--- config.mk ---
export PLATFORM = ihp-sg13g2
export DESIGN_NAME = axi_atop_id_guard
export DESIGN_NICKNAME = d
export VERILOG_FILES = /design/src/rtl/axi_atop_id_guard.sv
export SDC_FILE = /design/constraint.sdc
export NUM_CORES = 1
export LEC_CHECK = 0
export ABC_AREA = 1
export BUFFER_PORTS_ARGS = -buffer_cell sg13g2_buf_2
export CORE_MARGIN = 20
export CORE_UTILIZATION = 38
export DETAILED_ROUTE_END_ITERATION = 8
export MAX_ROUTING_LAYER = Metal4
export PLACE_DENSITY = 0.6
export SYNTH_ARGS = -nofsm -noshare
export SYNTH_HDL_FRONTEND = slang
export SYNTH_SLANG_ARGS = --single-unit
--- constraint.sdc ---
create_clock -name clk_i -period 9.1 [get_ports clk_i]
set_clock_uncertainty 0.1 [all_clocks]
set_input_delay 0.455 -clock clk_i [delete_from_list [all_inputs] [get_ports clk_i]]
set_output_delay 0.455 -clock clk_i [all_outputs]
set_load 0.02 [all_outputs]
--- src/rtl/axi_atop_id_guard.sv ---
// Per-ID ordering guard: holds AW/AR handshakes so an atomic issues only on an
// idle ID and nothing else with that ID issues until its responses return.
module axi_atop_id_guard #(
    parameter int unsigned IdWidth = 4,
    parameter int unsigned MaxTxns = 8
) (
    input  logic               clk_i,
    input  logic               rst_i,
    input  logic               slv_aw_valid_i,
    output logic               slv_aw_ready_o,
    input  logic [IdWidth-1:0] aw_id_i,
    input  logic [5:0]         aw_atop_i,
    output logic               mst_aw_valid_o,
    input  logic               mst_aw_ready_i,
    input  logic               slv_ar_valid_i,
    output logic               slv_ar_ready_o,
    input  logic [IdWidth-1:0] ar_id_i,
    output logic               mst_ar_valid_o,
    input  logic               mst_ar_ready_i,
    input  logic               b_valid_i,
    input  logic               b_ready_i,
    input  logic [IdWidth-1:0] b_id_i,
    input  logic               r_valid_i,
    input  logic               r_ready_i,
    input  logic               r_last_i,
    input  logic [IdWidth-1:0] r_id_i,
    output logic               idle_o,
    output logic               err_o
);

    localparam int unsigned NumIds = 2 ** IdWidth;
    localparam int unsigned CntW   = $clog2(MaxTxns + 1);

    typedef logic [CntW-1:0] cnt_t;

    localparam cnt_t MaxCnt = cnt_t'(MaxTxns);
    localparam cnt_t One    = cnt_t'(1);

    cnt_t              wr_cnt_q [NumIds];
    cnt_t              wr_cnt_d [NumIds];
    cnt_t              rd_cnt_q [NumIds];
    cnt_t              rd_cnt_d [NumIds];
    logic [NumIds-1:0] busy_q;
    logic [NumIds-1:0] busy_d;
    logic              err_q;
    logic              err_d;
    logic              idle_q;
    logic              idle_d;

    logic aw_atomic;
    logic aw_allow;
    logic ar_allow;
    logic aw_hs;
    logic ar_hs;
    logic b_hs;
    logic r_hs;
    logic atop_unused;

    assign atop_unused = ^aw_atop_i[3:0];

    assign aw_atomic = aw_atop_i[5:4] != 2'b00;

    // Allow terms look only at registered state, never at downstream ready.
    always_comb begin
        aw_allow = !busy_q[aw_id_i];
        if (aw_atomic) begin
            aw_allow = aw_allow && wr_cnt_q[aw_id_i] == '0
                                && rd_cnt_q[aw_id_i] == '0;
        end else begin
            aw_allow = aw_allow && wr_cnt_q[aw_id_i] < MaxCnt;
        end
        ar_allow = !busy_q[ar_id_i] && rd_cnt_q[ar_id_i] < MaxCnt
                   && !(slv_aw_valid_i && aw_atomic && aw_id_i == ar_id_i);
    end

    assign mst_aw_valid_o = slv_aw_valid_i & aw_allow;
    assign slv_aw_ready_o = mst_aw_ready_i & aw_allow;
    assign mst_ar_valid_o = slv_ar_valid_i & ar_allow;
    assign slv_ar_ready_o = mst_ar_ready_i & ar_allow;

    assign aw_hs = mst_aw_valid_o & mst_aw_ready_i;
    assign ar_hs = mst_ar_valid_o & mst_ar_ready_i;
    assign b_hs  = b_valid_i & b_ready_i;
    assign r_hs  = r_valid_i & r_ready_i & r_last_i;

    logic wr_inc;
    logic wr_dec;
    logic rd_inc;
    logic rd_dec;
    logic aw_hit;

    always_comb begin
        err_d  = 1'b0;
        wr_inc = 1'b0;
        wr_dec = 1'b0;
        rd_inc = 1'b0;
        rd_dec = 1'b0;
        aw_hit = 1'b0;
        for (int i = 0; i < NumIds; i++) begin
            aw_hit = aw_hs && aw_id_i == IdWidth'(i);
            wr_inc = aw_hit;
            wr_dec = b_hs && b_id_i == IdWidth'(i);
            rd_inc = (aw_hit && aw_atop_i[5])
                     || (ar_hs && ar_id_i == IdWidth'(i));
            rd_dec = r_hs && r_id_i == IdWidth'(i);

            wr_cnt_d[i] = wr_cnt_q[i];
            if (wr_inc && !wr_dec) begin
                wr_cnt_d[i] = wr_cnt_q[i] + One;
            end else if (wr_dec && !wr_inc) begin
                if (wr_cnt_q[i] == '0) err_d = 1'b1;
                else wr_cnt_d[i] = wr_cnt_q[i] - One;
            end

            rd_cnt_d[i] = rd_cnt_q[i];
            if (rd_inc && !rd_dec) begin
                rd_cnt_d[i] = rd_cnt_q[i] + One;
            end else if (rd_dec && !rd_inc) begin
                if (rd_cnt_q[i] == '0) err_d = 1'b1;
                else rd_cnt_d[i] = rd_cnt_q[i] - One;
            end

            busy_d[i] = busy_q[i];
            if (aw_hit && aw_atomic) begin
                busy_d[i] = 1'b1;
            end else if (wr_cnt_d[i] == '0 && rd_cnt_d[i] == '0) begin
                busy_d[i] = 1'b0;
            end
        end
    end

    always_comb begin
        idle_d = busy_q == '0;
        for (int i = 0; i < NumIds; i++) begin
            if (wr_cnt_q[i] != '0 || rd_cnt_q[i] != '0) idle_d = 1'b0;
        end
    end

    always_ff @(posedge clk_i or posedge rst_i) begin
        if (rst_i) begin
            for (int i = 0; i < NumIds; i++) begin
                wr_cnt_q[i] <= '0;
                rd_cnt_q[i] <= '0;
            end
            busy_q <= '0;
            err_q  <= 1'b0;
            idle_q <= 1'b1;
        end else begin
            for (int i = 0; i < NumIds; i++) begin
                wr_cnt_q[i] <= wr_cnt_d[i];
                rd_cnt_q[i] <= rd_cnt_d[i];
            end
            busy_q <= busy_d;
            err_q  <= err_d;
            idle_q <= idle_d;
        end
    end

    assign err_o  = err_q;
    assign idle_o = idle_q;

endmodule

==> results of run 1 <==
## stage by stage
step           hold slack, ns  cells
5_1_grt                 0.202   1997
6_report                0.195   1997
3_3_place_gp            0.186   1934
4_1_cts                 0.196   1997
3_5_place_dp            0.189   1934
2_1_floorplan           0.172   1946
## sequential cells by signal, indices dropped and copies added, names as in the netlist
register and flops:
wr_cnt_q 64, err_o 1, busy_q 16, rd_cnt_q 64, idle_o 1
## path summary, 6_finish.rpt
| path | from | end | slack, ns | cells after the start |
|---|---|---|---|---|
| max | aw_atop_i[5] | err_o | 5.82 | 20 |
| min | busy_q[12] | busy_q[12] | 0.19 | 2 |
| max reg2reg | rd_cnt_q[43] | err_o | 5.83 | 21 |
| min reg2reg | busy_q[12] | busy_q[12] | 0.19 | 2 |
| max in group asynchronous | rst_i | rd_cnt_q[58] | 6.87 | 9 |
| min in group asynchronous | rst_i | rd_cnt_q[4] | 0.32 | 2 |
## where the power goes
| part | internal [uW] | switching [uW] | total, uW |
|---|---|---|---|
| registers | 1100 | 117 | 1210 |
| clock network | 526 | 244 | 772 |
| logic | 233 | 376 | 609 |
| total | 1860 | 737 | 2600 |
## cells in the final DEF, fill, tap and decap left out, drive strengths merged, types with 4 or more instances in the layout
cell type and count:
nand3 164, nor2b 50, nor4 18, inv 293, nand3b 23, nand2 568, dfrbpq 146, nor3 40
nor2 337, o21ai 52, buf 126, and2 4, nand2b 48, a21oi 53, a22oi 13, xor2 4
xnor2 15, nand4 38
## metal layers
metal   part of all wire [%]  wire length, um  vias to the layer above  track usage [%]
Metal5                     0                0                        -                -
Metal4                   7.8             3950                        0             1.06
Metal3                    44            22400                      389             13.3
Metal2                    48            24400                     5352             19.5
Metal1                     -                -                     6228                -
## cell families after synthesis
logic type             count (synthesis)  synth area share [%]
XOR/XNOR                              19                  1.24
AO/OA/AOI/OAI                        121                  5.18
buffers and inverters                368                  12.4
flip-flops                           146                  32.0
AND/OR/NAND/NOR                     1292                  49.1
## final cells by class
cell class	instances	area [um^2]	share of cell area, %
timing repair buffer	77	621	2.66
clock buffer	49	1500	6.45
sequential	146	7150	30.7
clock inverter	14	76.2	0.327
inverter	279	1580	6.76
multi-input combinational	1432	12400	53.1
## critical path: stages
cell and delay (ns):
buf_2 0.06, nor2_1 0.24, inv_4 0.11, buf_1 0.17, buf_1 0.19, nand2_1 0.09
nand2_2 0.05, nand2_2 0.04, nand2_2 0.07, nor2_2 0.08, nand3_1 0.27, buf_1 0.24
nor2_2 0.25, nand3_1 0.29, nand3_1 0.14, nor2_1 0.10, nor4_1 0.22, nand2_1 0.13
nor2_1 0.09, nand2_1 0.12
==> results.sh, run 1 <==
export IMPL_drv_fanout=1
export IMPL_grt_pass1_wl_um=77100
export IMPL_crit_arrival_ns=3.41
export IMPL_synth_seq_cells=146
export IMPL_leakage_uw=2.23
export IMPL_initial_core_util_pct=38.7
export IMPL_insertedDiodeCount=0
export IMPL_grt_remaining_overflow=0
export IMPL_synth_most_common_cell="nand2_1"
export IMPL_via_per_inst=5.99
export IMPL_antenna_found_initial=0
export IMPL_finalCritPeriodShare_pct=36.0
export IMPL_fin_crit_ns=3.28
export IMPL_dpl_instance_area_mm2=0.0217
export IMPL_syn_area_per_cell_um2=11.5
export IMPL_drt_pass1_iter_count=5
export IMPL_postCtsHoldBufs=0
export IMPL_design_area_mm2=0.0233
export IMPL_cts_root_buf="buf_8"
export IMPL_yosysSeqAreaShare_pct=32.0
export IMPL_violations="max-fanout violations"
export IMPL_ys_flop_type="dfrbpq_1"
export IMPL_drive_above_1_share_pct=14.5
export IMPL_synth_area_leaders="dfrbpq_1 32%, nand2_1 15%, nor2_1 8.7%"
export IMPL_wl_per_cell_um=25.4
export IMPL_hp_class="flip-flop to flip-flop"
export IMPL_cts_resized=0
export IMPL_slew_headroom_pct=79.4
export IMPL_drt_iter0_drc=811
export IMPL_place_hpwl_um=42000
export IMPL_path_clk_slew_ns=0.02
export IMPL_finalSetupTns_ns=0
export IMPL_grt_max_degree=17
export IMPL_synth_common_cells="465 x nand2_1, 268 x nor2_1, 259 x inv_1, 164 x nand3_1, 146 x dfrbpq_1"
export IMPL_max_cap_violations=0
export IMPL_track_usage_pct=11.4
export IMPL_path_class="input pin to flip-flop"
export IMPL_port_buffers=34
export IMPL_cts_tree="built"
export IMPL_wl_um=50800
export IMPL_tightestPinTransition_ns=0.517
export IMPL_finalHoldViolCount=0
export IMPL_max_freq_ghz=0.305
export IMPL_pre_cts_ws_ns=5.54
export IMPL_coreArea_mm2=0.0576
export IMPL_synth_distinct_cells=34
export IMPL_grt_pass1_vias=11700
export IMPL_netlist_instances=1946
export IMPL_rsz0062_at_grt="no"
export IMPL_nNetsFinal=2018
export IMPL_cts_buffer_depth=3
export IMPL_syn_nets=1979
export IMPL_cp_end_kind="flip-flop"
export IMPL_setup_violations=0
export IMPL_row_count=63
export IMPL_cts_setup_buffers=0
export IMPL_dieWidth_um=282
export IMPL_dieArea_mm2=0.0797
export IMPL_clkSinkCount=146
export IMPL_status="finished with violations"
export IMPL_power_total_uw=2600
export IMPL_synth_top_area_cell="dfrbpq_1"
export IMPL_vias=12000
export IMPL_pin_count=39
export IMPL_drtAntennaViolNets=0
export IMPL_critPathMaxFanout=6
export IMPL_cts_max_level=5
export IMPL_synth_top_cell_area_share_pct=32.0
export IMPL_layout_setup_ws_ns=5.82
export IMPL_drt_drc_violations_left=0
export IMPL_cts_buffers=49
export IMPL_drv_slew=0
export IMPL_clkLatencyLatePin_ns=0.38
export IMPL_ir_worst_vdd_uv=4280
export IMPL_die_h_um=282
export IMPL_crit_path_start_kind="input pin"
export IMPL_postLayoutCoreUtil_pct=40.5
export IMPL_taps=0
export IMPL_synthToLayoutAreaGrowth_pct=4.48
export IMPL_critPathRequiredTime_ns=9.24
export IMPL_yosysWarnings=1
export IMPL_power_density_mw_per_mm2=111
export IMPL_mappedNetlistArea_mm2=0.0223
export IMPL_fill_cells=3760
export IMPL_place_gp_congestion=0.742
(Power assumes the default switching activity.)
==> inputs of run 2 (changes only) <==
--- a/config.mk
+++ b/config.mk
@@ -5,7 +5,7 @@
 export SDC_FILE = /design/constraint.sdc
 export NUM_CORES = 1
 export LEC_CHECK = 0
-export ABC_AREA = 1
+export ABC_AREA = 0
 export BUFFER_PORTS_ARGS = -buffer_cell sg13g2_buf_2
 export CORE_MARGIN = 20
 export CORE_UTILIZATION = 38
==> constraint.sdc (replaced) <==
create_clock -name clk_i -period 3.4 [get_ports clk_i]
set_clock_uncertainty 0.1 [all_clocks]
set_input_delay 0.17 -clock clk_i [delete_from_list [all_inputs] [get_ports clk_i]]
set_output_delay 0.17 -clock clk_i [all_outputs]
set_load 0.02 [all_outputs]
==> run 2 against run 1 <==
  * The run still ends with max-fanout violations unresolved
  * Routed wire length increased by 11%
  * First-iteration DRC count is 32% higher
  * Largest cell class unchanged
  * Clock power rose to 2.7 times the previous value
  * Largest power group unchanged
  * Critical endpoint is now mst_aw_valid_o
  * Critical path type is now flip-flop to output pin
  * Synthesized cell count fell by 3.8%
  * Sequential power grew to 2.6 times the previous value
  * Total power rose to 2.7 times the previous value
==> results.sh, run 2 <==
export IMPL_status="finished with violations"
export IMPL_violations="max-fanout violations"
export IMPL_antenna_found_initial=0
export IMPL_cts_tree="built"
export IMPL_netlist_instances=1872
export IMPL_drv_fanout=1
export IMPL_cts_max_level=5
export IMPL_crit_path_start_kind="flip-flop"
export IMPL_pin_count=39
export IMPL_grt_pass1_wl_um=85700
export IMPL_holdWs_ns=0.141
export IMPL_power_density_mw_per_mm2=292
export IMPL_synth_area_leaders="dfrbpq_1 30%, buf_1 6.5%, o21ai_1 5.5%"
export IMPL_track_usage_pct=12.0
export IMPL_final_cell_mix="153 x nor2_1, 146 x dfrbpq_1, 144 x o21ai_1"
export IMPL_drive_above_1_share_pct=7.10
export IMPL_multiInputGateArea_mm2=0.0133
export IMPL_regArea_mm2=0.00715
export IMPL_syn_nets=1905
export IMPL_crit_path_cell_trace="nor4_2 -> nand4_1 -> nand4_1 -> buf_1 -> nand4_1 -> buf_1 -> a21o_1 -> nor2_1 -> and2_1 -> buf_2"
export IMPL_postCtsHoldBufs=0
export IMPL_fill_cells=3968
export IMPL_taps=0
export IMPL_port_buffers=34
export IMPL_place_hpwl_um=44700
export IMPL_critPathRequiredTime_ns=3.13
export IMPL_drtAntennaViolNets=0
export IMPL_path_class="flip-flop to output pin"
export IMPL_row_count=65
export IMPL_cpMaxStageDelayCell="nand4_1"
export IMPL_wl_per_cell_um=31.4
export IMPL_ys_flop_type="dfrbpq_1"
export IMPL_r2r_start="rd_cnt_q[43]"
export IMPL_drt_iter0_drc=1070
export IMPL_path_clk_slew_ns=0.03
export IMPL_syn_area_per_cell_um2=12.6
export IMPL_drt_pass1_iter_count=5
export IMPL_synth_most_common_cell="buf_1"
export IMPL_cp_end_kind="output pin"
export IMPL_grt_pass1_vias=12500
export IMPL_vias=13000
export IMPL_stdcell_count=1789
export IMPL_die_h_um=290
export IMPL_cts_buffers=49
export IMPL_coreArea_mm2=0.0612
export IMPL_slew_headroom_pct=68.5
export IMPL_ir_worst_vdd_uv=3890
export IMPL_critPathLaunch="rd_cnt_q[59]"
export IMPL_crit_arrival_ns=2.56
export IMPL_wl_um=56300
export IMPL_cts_resized=0
export IMPL_rsz0062_at_grt="no"
export IMPL_grt_remaining_overflow=0
export IMPL_via_per_inst=7.25
export IMPL_fin_crit_ns=2.83
export IMPL_hp_class="input pin to flip-flop"
export IMPL_synthToLayoutAreaGrowth_pct=0.322
export IMPL_clkSinkCount=146
export IMPL_dieWidth_um=290
export IMPL_synth_top_area_cell="dfrbpq_1"
export IMPL_critPathMaxFanout=6
export IMPL_dieArea_mm2=0.0838
export IMPL_max_freq_ghz=0.354
export IMPL_synth_common_cells="213 x buf_1, 153 x nor2_1, 146 x dfrbpq_1, 144 x o21ai_1, 138 x a21oi_1"
export IMPL_place_gp_congestion=0.698
export IMPL_max_cap_violations=0
export IMPL_finalHoldViolCount=0
export IMPL_setup_violations=0
export IMPL_cp_slowest_stage_delay_ns=0.33
export IMPL_cts_root_buf="buf_8"
export IMPL_yosysSeqAreaShare_pct=30.2
export IMPL_finalCritPeriodShare_pct=83.1
export IMPL_leakage_uw=2.43
export IMPL_hp_start="r_id_i[0]"
export IMPL_initial_core_util_pct=38.7
export IMPL_clkLatencyLatePin_ns=0.38
export IMPL_synth_distinct_cells=39
export IMPL_mappedNetlistArea_mm2=0.0237
export IMPL_synth_top_cell_area_share_pct=30.2
export IMPL_drt_drc_violations_left=0
export IMPL_cts_setup_buffers=0
export IMPL_largest_registers="rd_cnt_q (64), wr_cnt_q (64), busy_q (16)"
export IMPL_insertedDiodeCount=0
export IMPL_final_common_cell="nor2_1"
export IMPL_dp_cells=1726
export IMPL_synth_seq_cells=146
export IMPL_finalSetupTns_ns=0
export IMPL_path_common_cell="nand4_1"
export IMPL_drv_slew=0
export IMPL_nNetsFinal=1810
export IMPL_yosysWarnings=1
export IMPL_tightestPinTransition_ns=0.790
export IMPL_cts_buffer_depth=3
export IMPL_grt_max_degree=17
run 2: changes by cell type after synthesis, moves of 54 or more:
cell,previous run,this run
nor2_1,268,153
nand3_1,164,95
buf_1,25,213
a21oi_1,49,138
nor2_2,69,3
inv_1,259,111
nand2_1,465,135
o21ai_1,52,144
and2_1,4,58
nand2_2,103,2
run 2: cell type report:
cell class                 count  area share, %
multi-input combinational   1330           56.1
sequential                   146           30.1
clock buffer                  49           6.34
timing repair buffer         139           4.52
inverter                     111           2.55
clock inverter                14          0.321
run 2: final timing paths:
| kind | end | slack [ns] | depth (start not counted) |
|---|---|---|---|
| setup / recovery | mst_aw_valid_o | 0.57 | 10 |
| min in group asynchronous | rd_cnt_q[42] | 0.17 | 2 |
| max in group asynchronous | rd_cnt_q[8] | 2.27 | 5 |
| hold / removal | rd_cnt_q[0] | 0.14 | 5 |
| hold reg to reg | wr_cnt_q[50] | 0.23 | 1 |
| setup reg to reg | err_o | 0.72 | 10 |
run 2: per-layer routing:
metal / wire length, um / vias to the layer above / GRT usage [%] / part of all wire, %
Metal1: - / 6355 / - / -
Metal3: 25900 / 529 / 14.2 / 46
Metal2: 26600 / 6080 / 20.8 / 47
Metal4: 3760 / 0 / 0.336 / 6.7
Metal5: 0 / - / - / 0
run 2: cell families after synthesis:
family	Yosys count	synth area share (%)
buffers and inverters	396	13.4
muxes	32	2.96
and+or+nand+nor	870	34.6
xor gates and xnor gates	19	1.17
DFF	146	30.2
AOI/OAI and AO/OA	409	17.6
run 2: critical path, delay by kind of cell (launching register included):
kind,cells,cell delay [ns]
buffers and inverters,3,0.43
DFF,1,0.21
and+or+nand+nor,6,1.38
AOI/OAI and AO/OA,1,0.15
run 2: where the power goes:
group,internal [uW],switching (uW)
Sequential,2840,344
Combinational,658,1010
Clock,1410,676
run 2: per-stage QoR:
stage	utilization, %	worst slack, ns	power (uW)	area [um^2]
floorplan	-	0.433	4570	23700
global placement	36.2	0.638	4780	22200
detailed placement	36.2	0.626	4820	22200
CTS	38.8	0.602	6910	23700
global route	38.8	0.420	7260	23700
finish	38.8	0.575	6930	23700
==> inputs of run 3 (changes only) <==
--- a/config.mk
+++ b/config.mk
@@ -5,7 +5,7 @@
 export SDC_FILE = /design/constraint.sdc
 export NUM_CORES = 1
 export LEC_CHECK = 0
-export ABC_AREA = 0
+export ABC_AREA = 1
 export BUFFER_PORTS_ARGS = -buffer_cell sg13g2_buf_2
 export CORE_MARGIN = 20
 export CORE_UTILIZATION = 38
==> constraint.sdc (replaced) <==
create_clock -name clk_i -period 2.7 [get_ports clk_i]
set_clock_uncertainty 0.1 [all_clocks]
set_input_delay 0.135 -clock clk_i [delete_from_list [all_inputs] [get_ports clk_i]]
set_output_delay 0.135 -clock clk_i [all_outputs]
set_load 0.02 [all_outputs]
==> run 3 against run 2 <==
  * The flow still finishes with violations (max-fanout violations)
  * Total power up 29%
  * Via count is 2.4% lower
  * Sequential share of layout area down 1.4 points
  * Highest routed layer unchanged
  * Non-clock buffer count increased by 112
  * Combinational power increased by 33%
  * Hold slack worse by 0.056 ns
  * Die area down 4.9%
  * Flip-flop and latch count is the same
  * Register-to-register slack worse by 0.56 ns
  * Critical path type is now flip-flop to flip-flop
  * Final cell count up 21%
  * Largest power group unchanged
  * Clock power grew 26%
  * Critical endpoint is now busy_q[3]
==> results.sh, run 3 (synthesis gave the netlist of run 1 again) <==
export IMPL_dieWidth_um=282
export IMPL_grt_max_degree=17
export IMPL_multiInputGateArea_mm2=0.0125
export IMPL_max_cap_violations=0
export IMPL_insertedDiodeCount=0
export IMPL_cts_root_buf="buf_8"
export IMPL_finalHoldViolCount=0
export IMPL_finalCritPeriodShare_pct=94.1
export IMPL_sw_frac_of_total_pct=28.6
export IMPL_internal_power_uw=6370
export IMPL_grt_pass1_wl_um=80800
export IMPL_cts_max_level=5
export IMPL_hp_class="input pin to flip-flop"
export IMPL_drv_slew=0
export IMPL_cts_buffer_depth=3
export IMPL_slew_headroom_pct=81.0
export IMPL_leakage_uw=2.14
export IMPL_timing_rr_end="busy_q[3]"
export IMPL_drive_above_1_share_pct=16.6
export IMPL_comb_power_share_pct=24.7
export IMPL_port_buffers=34
export IMPL_clkLatencyLatePin_ns=0.38
export IMPL_p_clk_share_pct=29.5
export IMPL_drt_iter0_drc=854
export IMPL_crit_path_start_kind="flip-flop"
export IMPL_place_hpwl_um=43300
export IMPL_cp_slowest_stage_delay_ns=0.23
export IMPL_synthToLayoutAreaGrowth_pct=11.7
export IMPL_wl_um=53300
export IMPL_holdPathStages=6
export IMPL_grt_pass1_vias=12400
export IMPL_power_total_uw=8920
export IMPL_drv_fanout=1
export IMPL_cts_buffers=49
export IMPL_cts_tree="built"
export IMPL_dp_cells=2059
export IMPL_wl_metal4_um=3740
export IMPL_hp_start="aw_id_i[1]"
export IMPL_pin_count=39
export IMPL_power_density_mw_per_mm2=358
export IMPL_nNetsFinal=2192
export IMPL_metal3_length_um=23300
export IMPL_max_freq_ghz=0.394
export IMPL_taps=0
export IMPL_path_clk_slew_ns=0.03
export IMPL_violations="max-fanout violations"
export IMPL_status="finished with violations"
export IMPL_switchingPower_uw=2550
export IMPL_final_common_cell="nand2_1"
export IMPL_regArea_mm2=0.00717
export IMPL_coreArea_mm2=0.0576
export IMPL_crit_arrival_ns=2.71
export IMPL_whs_endpoint="busy_q[4]"
export IMPL_ir_worst_vdd_uv=11800
export IMPL_tightestPinTransition_ns=0.477
export IMPL_design_area_mm2=0.0249
export IMPL_clkSinkCount=146
export IMPL_dpl_instance_area_mm2=0.0227
export IMPL_via_per_inst=5.83
export IMPL_fill_cells=3747
export IMPL_cp_end_kind="flip-flop"
export IMPL_r2r_slack_ns=0.16
export IMPL_critPathMaxFanout=5
export IMPL_drt_metal2_wl_um=26200
export IMPL_critPathRequiredTime_ns=2.86
export IMPL_path_class="flip-flop to flip-flop"
export IMPL_r2r_start="rd_cnt_q[47]"
export IMPL_cpMaxStageDelayCell="dfrbpq_1"
export IMPL_setup_violations=0
export IMPL_vias=12600
export IMPL_grt_remaining_overflow=0
export IMPL_wl_per_cell_um=24.5
export IMPL_dieArea_mm2=0.0797
export IMPL_row_count=63
export IMPL_seqPwrFrac_pct=45.8
export IMPL_drt_pass1_iter_count=5
export IMPL_stdcell_count=2171
export IMPL_antenna_found_initial=0
export IMPL_fin_crit_ns=2.54
export IMPL_drt_drc_violations_left=0
export IMPL_drtAntennaViolNets=0
export IMPL_final_cell_mix="452 x nand2_1, 272 x inv_1, 251 x nor2_1"
export IMPL_path_common_cell="nand2_2"
export IMPL_initial_core_util_pct=38.7
export IMPL_track_usage_pct=12.0
export IMPL_place_gp_congestion=0.699
export IMPL_ff2ff_path_depth=27
export IMPL_die_h_um=282
export IMPL_largest_registers="rd_cnt_q (64), wr_cnt_q (64), busy_q (16)"
[run 3: cell types whose count changed in the layout (fill, tap and decap cells not counted), moves of 89 or more]
| cell | previous run | this run |
|---|---|---|
| a21oi_1 | 138 | 49 |
| o21ai_1 | 144 | 52 |
| inv_1 | 125 | 272 |
| nor2_1 | 153 | 251 |
| nand2_1 | 135 | 452 |
| nand2_2 | 2 | 116 |
[run 3: worst max path at each step]
| stage | cells past startpoint | slack (ns) | end | start |
|---|---|---|---|---|
| after floorplan | 28 | 0.59 | busy_q[3] | rd_cnt_q[52] |
| after global routing | 26 | -0.002 | busy_q[0] | rd_cnt_q[13] |
| after detailed placement | 23 | -0.03 | busy_q[1] | ar_id_i[0] |
| final | 27 | 0.16 | busy_q[3] | rd_cnt_q[47] |
| after CTS | 26 | 0.05 | busy_q[11] | wr_cnt_q[20] |
| after global placement | 23 | 0.01 | busy_q[1] | ar_id_i[0] |
[run 3: layer usage]
metal   share of wire [%]  up-vias  global-route usage, %
Metal4                7.0        0                  0.918
Metal5                  0        -                      -
Metal3                 44      405                   13.9
Metal2                 49     5652                   20.7
Metal1                  -     6591                      -
[run 3: worst max-delay path, delay by kind of cell, from the launching register on]
kind          cells  cell delay, ns
buf+inv           3            0.39
flops             1            0.23
simple gates     24            1.72
[run 3: power groups by stage]
stage	Clock (uW)	Combinational [uW]	Sequential, uW
after global placement	0	2050	4070
after floorplan	0	1830	3950
after CTS	2670	2120	4060
after detailed placement	0	2100	4080
after global routing	2770	2490	4140
final	2630	2210	4080
[run 3: layout make-up]
type | count | share of cell area, %
flip-flops and latches | 146 | 28.8
clock inverters | 14 | 0.306
repair buffers | 251 | 8.31
multi-input cells | 1432 | 50.2
clock buffers | 49 | 6.03
inverters | 279 | 6.33
[run 3: repair_timing]
action | 4_1_cts | 5_1_grt
hold endpoints to repair | 3 | 0
endpoints found under the setup margin | 0 | 25
hold buffers | 5 | 0
gates resized for setup | 0 | 49
setup buffers | 0 | 44
[run 3: stage by stage]
stage	hold slack (ns)	setup TNS (ns)	util (%)	setup slack [ns]
detailed placement	0.187	-0.0497	39.4	-0.0341
global placement	0.184	0	39.4	0.0122
floorplan	0.172	0	-	0.589
CTS	0.0494	0	42.3	0.0467
global route	0.0922	-0.00213	43.3	-0.00213
finish	0.0848	0	43.3	0.160
